--- src/rtl/alu_op_scheduler.sv ---
`default_nettype none
// ============================================================================
// Module      : alu_op_scheduler
// Description : Shares one fixed-latency ALU between two requesters. Requests
//               are granted round-robin, operands are held in registers for
//               the ALU latency, and the tagged result is returned on a
//               single valid/ready response channel.
// Revision    : 1.0  initial release
// ============================================================================
module alu_op_scheduler #(
    parameter int LATENCY = 2,
    parameter int CNT_W   = 4
) (
    input  logic        clk,
    input  logic        rst_n,
    input  logic        req0_valid,
    output logic        req0_ready,
    input  logic [2:0]  req0_op,
    input  logic [31:0] req0_a,
    input  logic [31:0] req0_b,
    input  logic        req1_valid,
    output logic        req1_ready,
    input  logic [2:0]  req1_op,
    input  logic [31:0] req1_a,
    input  logic [31:0] req1_b,
    output logic [2:0]  alu_op,
    output logic [31:0] alu_a,
    output logic [31:0] alu_b,
    input  logic [31:0] alu_o,
    output logic        rsp_valid,
    input  logic        rsp_ready,
    output logic        rsp_id,
    output logic [31:0] rsp_data,
    output logic        rsp_err,
    output logic        busy
);

    localparam logic [2:0]       c_OP_ILLEGAL = 3'b111;
    localparam logic [CNT_W-1:0] c_CNT_LOAD   = CNT_W'(LATENCY);
    localparam logic [CNT_W-1:0] c_CNT_ONE    = CNT_W'(1);

    typedef enum logic [1:0] {
        IDLE = 2'd0,
        WAIT = 2'd1,
        RESP = 2'd2
    } state_t;

    state_t           r_state;
    state_t           w_nextState;
    logic             r_ptr;        // 0: req0 has priority on contention
    logic [CNT_W-1:0] r_cnt;

    logic             w_grant0;
    logic             w_grant1;
    logic             w_accept;
    logic             w_winner;
    logic [2:0]       w_selOp;
    logic [31:0]      w_selA;
    logic [31:0]      w_selB;
    logic             w_illegal;
    logic             w_capture;
    logic             w_rspDone;

    // Round-robin grant: a lone requester always wins, the pointer breaks ties.
    always_comb begin
        w_grant0 = req0_valid & (~req1_valid | ~r_ptr);
        w_grant1 = req1_valid & (~req0_valid |  r_ptr);
    end

    assign req0_ready = (r_state == IDLE) & w_grant0;
    assign req1_ready = (r_state == IDLE) & w_grant1;
    assign w_accept   = req0_ready | req1_ready;
    assign w_winner   = req1_ready;
    assign w_selOp    = w_winner ? req1_op : req0_op;
    assign w_selA     = w_winner ? req1_a  : req0_a;
    assign w_selB     = w_winner ? req1_b  : req0_b;
    assign w_illegal  = (w_selOp == c_OP_ILLEGAL);
    assign w_capture  = (r_state == WAIT) && (r_cnt == c_CNT_ONE);
    assign w_rspDone  = (r_state == RESP) && rsp_valid && rsp_ready;
    assign busy       = (r_state != IDLE);

    // State register.
    always_ff @(posedge clk or negedge rst_n) begin
        if (!rst_n) begin
            r_state <= IDLE;
        end else begin
            r_state <= w_nextState;
        end
    end

    // Next-state logic; illegal opcodes skip the ALU wait entirely.
    always_comb begin
        w_nextState = r_state;
        case (r_state)
            IDLE: begin
                if (w_accept) begin
                    w_nextState = w_illegal ? RESP : WAIT;
                end
            end
            WAIT: begin
                if (w_capture) begin
                    w_nextState = RESP;
                end
            end
            RESP: begin
                if (w_rspDone) begin
                    w_nextState = IDLE;
                end
            end
            default: w_nextState = IDLE;
        endcase
    end

    // ALU operand registers, loaded only on accept so they stay stable until the next command.
    always_ff @(posedge clk or negedge rst_n) begin
        if (!rst_n) begin
            alu_op <= 3'b000;
            alu_a  <= 32'd0;
            alu_b  <= 32'd0;
            rsp_id <= 1'b0;
            r_ptr  <= 1'b0;
        end else if (w_accept) begin
            alu_op <= w_selOp;
            alu_a  <= w_selA;
            alu_b  <= w_selB;
            rsp_id <= w_winner;
            r_ptr  <= ~w_winner;
        end
    end

    // Latency counter: loaded on a legal accept, counts down while waiting for the ALU.
    always_ff @(posedge clk or negedge rst_n) begin
        if (!rst_n) begin
            r_cnt <= '0;
        end else if (w_accept && !w_illegal) begin
            r_cnt <= c_CNT_LOAD;
        end else if (r_state == WAIT) begin
            r_cnt <= r_cnt - c_CNT_ONE;
        end
    end

    // Response registers: set by capture or illegal accept, cleared by the handshake.
    always_ff @(posedge clk or negedge rst_n) begin
        if (!rst_n) begin
            rsp_valid <= 1'b0;
            rsp_data  <= 32'd0;
            rsp_err   <= 1'b0;
        end else if (w_accept && w_illegal) begin
            rsp_valid <= 1'b1;
            rsp_data  <= 32'd0;
            rsp_err   <= 1'b1;
        end else if (w_capture) begin
            rsp_valid <= 1'b1;
            rsp_data  <= alu_o;
            rsp_err   <= 1'b0;
        end else if (w_rspDone) begin
            rsp_valid <= 1'b0;
        end
    end

endmodule
`default_nettype wire

--- config.mk ---
export PLATFORM = asap7
export DESIGN_NAME = alu_op_scheduler
export DESIGN_NICKNAME = d
export VERILOG_FILES = /design/src/rtl/alu_op_scheduler.sv
export SDC_FILE = /design/constraint.sdc
export NUM_CORES = 1
export LEC_CHECK = 0
export BUFFER_PORTS_ARGS = -buffer_cell BUFx2_ASAP7_75t_R
export CORE_UTILIZATION = 30
export CORNER = TC
export CTS_CLUSTER_SIZE = 14
export DETAILED_ROUTE_END_ITERATION = 16
export SLEW_MARGIN = 20
export SYNTH_ARGS = -nofsm -noshare
export SYNTH_HDL_FRONTEND = slang
export SYNTH_SLANG_ARGS = --single-unit
export TNS_END_PERCENT = 30
--- constraint.sdc ---
# times in ps, capacitances in fF
create_clock -name clk -period 251 [get_ports clk]
set_input_delay 50.2 -clock clk [delete_from_list [all_inputs] [get_ports clk]]
set_output_delay 50.2 -clock clk [all_outputs]
set_load 0.5 [all_outputs]
# Word-level counts from Yosys, hierarchy flattened
# Index checks and enable logic that the tools add are counted.
# totals
elab_cells,58
in_bits,171
out_inout_bits,105
ff_bits,109
# classes
n_eq_ne,7
n_bitwise,11
n_mux,17
reduce_logical,12
addsub,1
# ops
op,count
32-bit two-way mux,4
2-bit two-way mux,4
4-bit two-way mux,2
"2-bit inequality test, second input constant",3
2-bit case mux with 3 select lines,1
2-bit nonzero test,3
1-bit logical AND,5
1-bit two-way mux,5
1-bit bitwise AND,4
"4-bit by 1-bit equality test with 1-bit output, second input constant",1
1-bit NOT,4
"4-bit by 1-bit subtractor with 4-bit output, second input constant",1
"3-bit equality test, second input constant",1
3-bit two-way mux,1
1-bit bitwise OR,3
3-bit AND reduction,1
3-bit nonzero test,1
"2-bit by 1-bit equality test with 1-bit output, second input constant",1
"2-bit equality test, second input constant",1
2-bit logical NOT,1
1-bit logical NOT,1

# Depth between registers and ports, before layout
# Gate-level depths: netlist of the first run.
# logic_depth
ltp_word,9
depth_mapped,6
ltp_nobuf,5

# Worst setup path after synthesis of the first run
# OpenSTA, ideal clock, no wires.
# synth_path
path_type,reg-to-reg
from,register r_state[1]
to,register rsp_data[15]
t_arrival_ps,232.7
stages_incl_launch_ff,7
synth_period_minus_slack_ps,252.3
setup_time_ps,19.6
n_path_buf,2
t_required_ps,231.4
path_slack_ps,-1.3
path_cell_list,DFFASRHQNx1 INVx1 OR5x1 BUFx6f BUFx6f NAND2x1 OA211x2
# synth_via
elab_chain_len,6
word_cells_on_any_way,11
classes_between,2 x eq/ne; 2 x mux; 3 x bitwise; 4 x reduce/logical
# synth_lines
item,line_no,rtl
start: declaration,48,state_t r_state;
start signal: assignment,87,r_state <= w_nextState;
2-bit logical NOT,"70, 71",
1-bit bitwise AND,71,assign req1_ready = (r_state == IDLE) & w_grant1;
3-bit two-way mux,74,assign w_selOp = w_winner ? req1_op : req0_op;
3-bit equality test,77,assign w_illegal = (w_selOp == c_OP_ILLEGAL);
1-bit logical AND,148,end else if (w_accept && w_illegal) begin
32-bit two-way mux or 2-bit nonzero test (tied branches),--,
end signal: assignment,154,rsp_data <= alu_o;
end: declaration,33,"output logic [31:0] rsp_data,"
# Several ways; a longest one is shown, not always the timed one.
# A chain may end at the register's enable or synchronous reset.

# Worst setup path after layout of the first run
# layout_path
from,register r_ptr
to,output port req0_ready
# layout_via
elab_chain_len,4
# layout_lines
item,line_no,rtl
start: declaration,50,logic r_ptr;
start signal: assignment,127,r_ptr <= ~w_winner;
1-bit NOT,66,w_grant0 = req0_valid & (~req1_valid | ~r_ptr);
1-bit bitwise OR,66,
1-bit bitwise AND,66,
1-bit bitwise AND,70,assign req0_ready = (r_state == IDLE) & w_grant0;
end: declaration,17,"output logic req0_ready,"
# No other way between the ends.

==> results of run 1 <==
## timing repair
item / 4_1_cts / 5_1_grt
setup buffers: 7 / 3
cloned: 1 / 4
setup endpoints to repair: 39 / 84
gates resized for setup: 17 / 17
endpoints found under the hold margin: 25 / 0
hold buffers: 3 / 0
pin swaps: 5 / 4
## flip-flops by register name (all words and copies together) (netlist names)
signal,flops
alu_a,32
alu_b,32
rsp_data,32
r_cnt,4
alu_op,3
r_state,2
r_ptr,1
rsp_err,1
rsp_id,1
rsp_valid,1
## through the flow
step	instances	power [mW]	hold WS (ps)	worst slack (ps)
2_1_floorplan	630	1.87	29.0	1.44
3_3_place_gp	1018	2.32	63.1	3.10
3_5_place_dp	1018	2.33	63.3	1.60
4_1_cts	1045	2.66	3.58	-47.4
5_1_grt	1052	2.78	0.868	-53.9
6_report	1052	2.67	6.58	-42.3
## metal layers
metal  global-route usage  vias up  wire length, um  part of all wire
M7                      0        -                0                 0
M6                      0        0                0                 0
M5                 0.0360        0              173             0.078
M4                 0.0320      200              211             0.095
M3                  0.160      417             1050              0.48
M2                  0.162     3433              771              0.35
M1                      -     2432                -                 -
## cells in the mapped netlist, types with 2 or more instances
cell,instances
NAND2x1,47
XNOR2x2,2
AO22x1,51
AND3x1,3
AO21x1,73
OA21x2,31
XOR2x2,2
AND4x1,2
BUFx6f,10
BUFx2,21
DFFASRHQNx1,109
OR3x1,7
NOR2x1,3
OA211x2,34
OAI21x1,3
AND2x2,3
INVx1,109
## cells by family (layout without fill, tap and decap cells)
family | count (synthesis) | after routing | share of synthesized area
AO/OA/AOI/OAI | 193 | 193 | 0.268
buffers and inverters | 143 | 447 | 0.105
flip-flops | 109 | 109 | 0.533
AND/OR/NAND/NOR | 72 | 72 | 0.0852
XOR/XNOR | 4 | 4 | 0.00827
other | 1 | 109 | 0.000564
## critical path: cells and delay by family (launching register included)
| family | cells | cell delay [ps] |
|---|---|---|
| buffers and inverters | 3 | 64 |
| AO/OA/AOI/OAI | 1 | 35 |
| flip-flops | 1 | 75 |
## cell usage in the layout, fill, tap and decap left out, drive strengths merged
cell | netlist | routed
AND2 | 4 | 4
AND3 | 3 | 3
AND4 | 3 | 3
AND5 | 1 | 1
AO21 | 73 | 73
AO22 | 51 | 51
BUF | 33 | 333
CKINVDC | 0 | 2
DFFASRHQN | 109 | 109
INV | 110 | 112
NAND2 | 48 | 48
NOR2 | 3 | 3
NOR3 | 1 | 1
OA21 | 31 | 31
OA211 | 34 | 34
OA31 | 1 | 1
OAI21 | 3 | 3
OR2 | 1 | 1
OR3 | 7 | 7
OR5 | 1 | 1
TIEHI | 1 | 109
XNOR2 | 2 | 2
XOR2 | 2 | 2
## cell type report
type,instances,area (sq um)
clock buffer,12,1.34
clock inverter,4,0.889
fill,1384,145
inverter,110,4.87
multi-input combinational,269,28.4
sequential,109,41.3
tap,118,3.44
tie,109,4.77
timing repair buffer,321,25.7
## final timing paths
path	slack, ps	from	depth (start not counted)	endpoint
min in group asynchronous	14	rst_n	3	r_cnt[3]
hold reg to reg	68	alu_b[19]	2	alu_b[19]
max in group asynchronous	139	rst_n	4	alu_a[30]
setup / recovery	-42	r_ptr	4	req0_ready
setup reg to reg	-18	r_state[0]	8	rsp_data[0]
hold / removal	7	alu_o[2]	2	rsp_data[2]
## report_power, final
group | internal (mW) | leakage (nW) | switching, mW
combinational | 0.783 | 55.1 | 0.588
clock | 0.108 | 2.22 | 0.184
sequential | 0.877 | 19.0 | 0.126
total | 1.77 | 76.3 | 0.899
==> flow_summary.toml, run 1 <==
[run_status]
status = "finished, violations left"
failed_checks = "negative setup slack"

[worst_setup_path]
cpPeakStageDelay_ps = 75
worstPathMaxFanout = 3
start_kind = "flop"
crit_type = "flop to output pin"
arrival_ps = 243
worst_path_most_repeated_cell = "BUFx6f"
cp_slowest_cell = "DFFASRHQNx1"
required_ps = 201
path_cells = "BUFx3 > OA211x2 > BUFx6f > BUFx6f"
critPathCaptureType = "output pin"

[drt]
routed_via_density = 6.16
ant_nets = 0
drt_wl_total_um = 2210
num_vias = 6482
drtIter0Drc = 151
route.detailed.drc = 0
wl_per_cell_um = 2.10
firstDrtPassIters = 4

[finish]
antennaDiodeCount = 0
drive_gt1_frac = 0.453
area_delta_synth_final_pct = 42.7
fin_util = 0.433
nNetsFinal = 1100
stdcell_area_sq_um = 111

[timing]
rsz0062_at_grt = "yes"
final-setup-viol-count = 49
worstMarginPinSlew_ps = 95.1
maxSlewHeadroom = 0.703
fin_crit_ps = 293
clock_skew_ps = 5.98
max_freq_mhz = 3410
drv_slew = 0
fin_crit_sh = 1.17
tns_ps = -577
final-hold-violation-count = 0
worst_slack_ps = -42.3

[cts]
cts.sinks = 109
cts_root_buf = "BUFx4"
clk_pin_slew_worst_paths_ps = 33
clockBufferDepth = 2
clk_latency_ps = 68
h-tree-depth = 3
cts_tree = "built"
cts_buffers = 9

[yosys]
synthCells = 522
seq_area_frac_synth = 0.533
syn_avg_cell_area_sq_um = 0.149
synth_top_area_cell = "DFFASRHQNx1"
async_flop_share = 1.00
synth_top_area_frac = 0.533
synth.area.top_cells = "DFFASRHQNx1 53%, AO22x1 8.6%, AO21x1 8.2%"
dominantRegCellSynth = "DFFASRHQNx1"
ys_warn_count = 1
syn_area_sq_um = 77.6
synthDistinctLibCells = 29
synth_seq_cells = 109

[placed_design]
placed_cell_area_sq_um = 106
dp_hpwl_um = 1680
portBuffers = 275
gp_congestion = 0.566

[grt]
first_global_vias = 6031
grt_max_degree = 44
grtUsageTotal = 0.0793
grt_overflow_total = 0
grt_pass1_wl_um = 3250

[pwr]
peakVddDrop_v = 0.00576
power.density_nw_per_um2 = 24100
p_leak_nw = 76.3

[hold_path]
worstHoldPathType = "primary input to flop"

[floorplanning]
start_util = 0.304
die-area_sq_um = 327
die_h_um = 18.1
die_x_um = 18.1
ioPinCount = 276
core_sq_um = 255
num_rows = 59

[flow_run]
cap_violations = 0
Note: power is estimated with default switching activity, not from simulation.
==> inputs of run 2 (changes only) <==
--- a/config.mk
+++ b/config.mk
@@ -6,10 +6,13 @@
 export NUM_CORES = 1
 export LEC_CHECK = 0
 export BUFFER_PORTS_ARGS = -buffer_cell BUFx2_ASAP7_75t_R
-export CORE_UTILIZATION = 30
+export CORE_MARGIN = 1
+export CORE_UTILIZATION = 44
 export CORNER = TC
 export CTS_CLUSTER_SIZE = 14
 export DETAILED_ROUTE_END_ITERATION = 16
+export PLACE_DENSITY = 0.78
+export RECOVER_POWER = 25
 export SLEW_MARGIN = 20
 export SYNTH_ARGS = -nofsm -noshare
 export SYNTH_HDL_FRONTEND = slang
==> run 2 against run 1 <==
The run still ends with negative setup slack unresolved. Fmax fell by 5.2%. Critical path depth did not move. Sequential share of layout area barely moved. First-iteration DRC count rose by 2.0%. Global-route usage rose by 2.8 points. Worst setup slack got worse by 16 ps. Flip-flop and latch count did not move. Clock power fell by 5%. Critical path type unchanged. Clock skew fell by 0.60 ps. Routed wire length fell by 4.2%. Sequential power barely moved. Combinational power barely moved.
==> flow_summary.toml, run 2 (synthesis gave the netlist of run 1 again) <==
[cts]
cts_buffers = 9
cts_root_buf = "BUFx4"
clockBufferDepth = 2
clk_latency_ps = 67
clk_pin_slew_worst_paths_ps = 34
h-tree-depth = 3
cts.sinks = 109
cts_tree = "built"

[worst_setup_path]
r2r_setup_slack_ps = -29
cp_slowest_cell = "DFFASRHQNx1"
path_cells = "AND2x4 > OA211x2 > BUFx6f > BUFx6f"
r2r_cells = 7
required_ps = 201
critPathCaptureType = "output pin"
rr_startpoint = "r_state[1]"
worstPathMaxFanout = 6
cpPeakStageDelay_ps = 82
worst_path_most_repeated_cell = "BUFx6f"
crit_family = "flip-flops"
crit_type = "flop to output pin"
crit_buf_inv = 2
start_kind = "flop"
r2r-end = "alu_a[6]"
arrival_ps = 259

[grt]
grt_max_degree = 53
grtUsageTotal = 0.107
first_global_vias = 6270
grt_overflow_total = 0
grt_pass1_wl_um = 3130

[hold_path]
min_path_cells = 2
holdPathEnd = "rsp_data[23]"
worstHoldPathType = "primary input to flop"
worstHoldStart = "alu_o[23]"

[drt]
firstDrtPassIters = 3
route.detailed.drc = 0
m2Wirelength_um = 687
wl_m3_um = 902
routed_via_density = 6.36
ant_nets = 0
drtIter0Drc = 154
num_vias = 6579
m4_wirelength_um = 281
drt_wl_total_um = 2120
wl_per_cell_um = 2.05

[floorplanning]
die_h_um = 15.3
ioPinCount = 276
core_sq_um = 171
die-area_sq_um = 233
die_x_um = 15.3
start_util = 0.452
num_rows = 48

[timing]
worst_slack_ps = -58.4
max_freq_mhz = 3230
maxSlewHeadroom = 0.434
rsz0062_at_grt = "yes"
drv_slew = 0
fin_crit_sh = 1.23
worstMarginPinSlew_ps = 181
final-hold-violation-count = 0
fin_crit_ps = 309
clock_skew_ps = 5.38
final-setup-viol-count = 88
tns_ps = -1739

[finish]
regArea_sq_um = 41.3
drive_gt1_frac = 0.455
final_common_cell = "BUFx2"
fin_util = 0.645
antennaDiodeCount = 0
stdcell_area_sq_um = 111
fill_cells = 920
multi_input_area_sq_um = 28.3
layout_common_cells = "279 x BUFx2, 109 x DFFASRHQNx1, 109 x TIEHIx1"
area_delta_synth_final_pct = 42.5
nNetsFinal = 1104
largest_registers = "alu_a x32, alu_b x32, rsp_data x32"

[placed_design]
gp_congestion = 0.563
portBuffers = 275
placed_cell_area_sq_um = 105
dp_hpwl_um = 1590

[pwr]
total_power_mw = 2.65
p_leak_nw = 78.3
power.density_nw_per_um2 = 24000
peakVddDrop_v = 0.00669

[run_status]
failed_checks = "negative setup slack"
status = "finished, violations left"

[flow_run]
cap_violations = 0
[run 2: changes by cell type in the layout (fill, tap and decap cells not counted), moves of 3 or more]
cell and change:
BUFx6f +4, BUFx3 -6, BUFx10 +3, BUFx2 +4
[run 2: worst max path at each step]
stage                from      endpoint  slack (ps)  cells past startpoint
2_1_floorplan  r_state[1]  rsp_data[15]           1                      6
3_3_place_gp   r_state[1]   rsp_data[2]          -2                      5
3_5_place_dp   r_state[1]      alu_b[4]          -5                      5
4_1_cts        r_state[1]    req0_ready         -64                      4
5_1_grt        r_state[1]    req0_ready         -70                      4
6_report       r_state[1]    req0_ready         -58                      4
[run 2: timing repair]
action / 4_1_cts / 5_1_grt
gates cloned: 6 / 6
setup buffers: 5 / 1
hold buffers: 1 / 0
gates resized for setup: 24 / 26
hold endpoints to repair: 27 / 0
pin swaps: 7 / 3
setup endpoints to repair: 78 / 98
[run 2: per-stage QoR]
| step | hold slack [ps] | std cells | setup WS (ps) |
|---|---|---|---|
| floorplan | 29.0 | 630 | 1.44 |
| global placement | 69.1 | 999 | -2.39 |
| detailed placement | 69.5 | 999 | -4.54 |
| CTS | 4.74 | 1027 | -63.6 |
| global route | 0.491 | 1034 | -69.7 |
| finish | 7.39 | 1034 | -58.4 |
[run 2: where the power goes]
part           leakage [nW]  internal (mW)  total [mW]  switching [mW]
sequential             19.0          0.878        1.01           0.130
combinational          57.2          0.788        1.36           0.576
clock                  2.08         0.0985       0.278           0.180
[run 2: area by class of cell]
type | count | area share
Multi-Input combinational cell | 269 | 0.256
Tap cell | 96 | 0.0253
Clock buffer | 11 | 0.0108
Timing Repair Buffer | 325 | 0.241
Sequential cell | 109 | 0.374
Inverter | 110 | 0.0439
Tie cell | 109 | 0.0431
Clock inverter | 5 | 0.00646
[run 2: worst reg2reg max path, stage delays in order (launching register included)]
cell and delay, ps:
DFFASRHQNx1 82, AND2x4 33, OA211x2 40, BUFx3 23
BUFx12f 21, BUFx12f 24, AO22x1 28, AO21x1 23
[run 2: routing by layer]
layer,global-route usage,vias to the layer above
M1,-,2439
M2,0.235,3395
M3,0.192,538
M4,0.0368,201
M5,0.0722,4
M6,0,2
M7,0,-
==> inputs of run 3 (changes only) <==
--- a/config.mk
+++ b/config.mk
@@ -13,6 +13,7 @@
 export DETAILED_ROUTE_END_ITERATION = 16
 export PLACE_DENSITY = 0.78
 export RECOVER_POWER = 25
+export SKIP_LAST_GASP = 1
 export SLEW_MARGIN = 20
 export SYNTH_ARGS = -nofsm -noshare
 export SYNTH_HDL_FRONTEND = slang
==> run 3 against run 2 <==
The run still ends with negative setup slack unresolved. First-iteration DRC count is 16% lower. Count of clock-buffer cells in the layout stayed put. Critical path type unchanged. Clock skew is 0.076 ps higher. Via count is 0.55% higher. Utilization is 0.26 points lower. Flip-flop and latch count stayed put. Worst setup slack worse by 0.064 ps. Sequential share of layout area is 0.15 points higher. Largest power group unchanged. Largest cell class unchanged.
==> flow_summary.toml, run 3 (synthesis gave the netlist of run 1 again) <==
[run_status]
status = "finished, violations left"
failed_checks = "negative setup slack"

[finish]
multi_input_area_sq_um = 28.4
drive_gt1_frac = 0.455
largest_registers = "alu_a x32, alu_b x32, rsp_data x32"
nNetsFinal = 1104
fin_util = 0.642
antennaDiodeCount = 0
final_cells = 1034
layout_common_cells = "279 x BUFx2, 109 x INVx1, 109 x DFFASRHQNx1, 109 x TIEHIx1, 73 x AO21x1"
area_delta_synth_final_pct = 41.9
final_common_cell = "BUFx2"
regArea_sq_um = 41.3
fill_cells = 921

[pwr]
p_leak_nw = 77.1
power.density_nw_per_um2 = 24000
peakVddDrop_v = 0.00673

[floorplanning]
die_h_um = 15.3
core_sq_um = 171
die_x_um = 15.3
ioPinCount = 276
start_util = 0.452
die-area_sq_um = 233
num_rows = 48

[grt]
grt_max_degree = 53
grt_overflow_total = 0
first_global_vias = 6255
grtUsageTotal = 0.107
grt_pass1_wl_um = 3130

[timing]
rsz0062_at_grt = "yes"
final-setup-viol-count = 91
final-hold-violation-count = 0
drv_slew = 0
clock_skew_ps = 5.45
worst_slack_ps = -58.5
tns_ps = -2507
fin_crit_ps = 309
worstMarginPinSlew_ps = 182
fin_crit_sh = 1.23
maxSlewHeadroom = 0.431
whs_ps = 7.24
max_freq_mhz = 3230

[worst_setup_path]
arrival_ps = 259
crit_type = "flop to output pin"
worstPathMaxFanout = 6
worst_path_most_repeated_cell = "BUFx6f"
crit_buf_inv = 2
crit_family = "flip-flops"
required_ps = 201
start_kind = "flop"
path_cells = "AND2x4 > OA211x2 > BUFx6f > BUFx6f"
cp_slowest_cell = "DFFASRHQNx1"
critPathCaptureType = "output pin"
cpPeakStageDelay_ps = 82

[cts]
clk_latency_ps = 67
cts_buffers = 9
clk_pin_slew_worst_paths_ps = 33
cts_tree = "built"
cts_root_buf = "BUFx4"
clockBufferDepth = 2
cts.sinks = 109
h-tree-depth = 3

[drt]
route.detailed.drc = 0
drtIter0Drc = 130
wl_per_cell_um = 2.06
firstDrtPassIters = 4
ant_nets = 0
drt_wl_total_um = 2130
routed_via_density = 6.40
num_vias = 6615

[placed_design]
gp_congestion = 0.563
dpl.cell_count = 999
portBuffers = 275
dp_hpwl_um = 1590

[hold_path]
worstHoldPathType = "primary input to flop"

[flow_run]
cap_violations = 0
==> run 3: layout make-up <==
cell class,instances,share of cell area
clock buffer,11,0.0109
clock inverter,5,0.00649
inverter,110,0.0438
multi-input combinational,269,0.258
sequential,109,0.375
tap,96,0.0254
tie,109,0.0433
timing repair buffer,325,0.237
==> run 3: worst register-to-register path: stages, from the launching register on <==
cell	delay, ps
DFFASRHQNx1	82
AND2x4	33
OA211x2	40
BUFx3	21
BUFx6f	21
BUFx4	45
AO22x1	32
AO21x1	23
==> run 3: metal layers <==
metal | wire length [um] | track usage | vias up
M6 | 0 | 0 | 2
M1 | - | - | 2440
M2 | 694 | 0.235 | 3422
M3 | 899 | 0.191 | 545
M7 | 0 | 0 | -
M4 | 285 | 0.0368 | 204
M5 | 249 | 0.0722 | 2
==> run 3: worst paths after layout <==
kind	start	end	slack, ps	cells past startpoint
max	r_state[1]	req0_ready	-58	4
max in group asynchronous	rst_n	alu_a[17]	114	3
max reg2reg	r_state[1]	alu_a[6]	-53	7
min reg2reg	alu_b[13]	alu_b[13]	68	2
min in group asynchronous	rst_n	rsp_data[23]	19	2
min	alu_o[14]	rsp_data[14]	7	2
==> run 3: power breakdown <==
| group | switching (mW) | internal (mW) | total, mW |
|---|---|---|---|
| clock network | 0.181 | 0.0985 | 0.279 |
| logic | 0.574 | 0.777 | 1.35 |
| registers | 0.135 | 0.878 | 1.01 |
==> run 3: through the flow <==
stage,instance area [sq um],power [mW],worst slack [ps]
floorplan,82.3,1.87,1.44
global placement,105,2.29,-2.39
detailed placement,105,2.30,-4.54
CTS,109,2.61,-63.6
global route,110,2.75,-69.9
finish,110,2.64,-58.5
==> run 3: repair_timing <==
item	CTS	global route
hold buffers	1	0
pin swaps	5	9
cloned	6	6
setup buffers	5	1
endpoints found under the hold margin	27	0
setup endpoints to repair	78	102
gates resized for setup	20	19
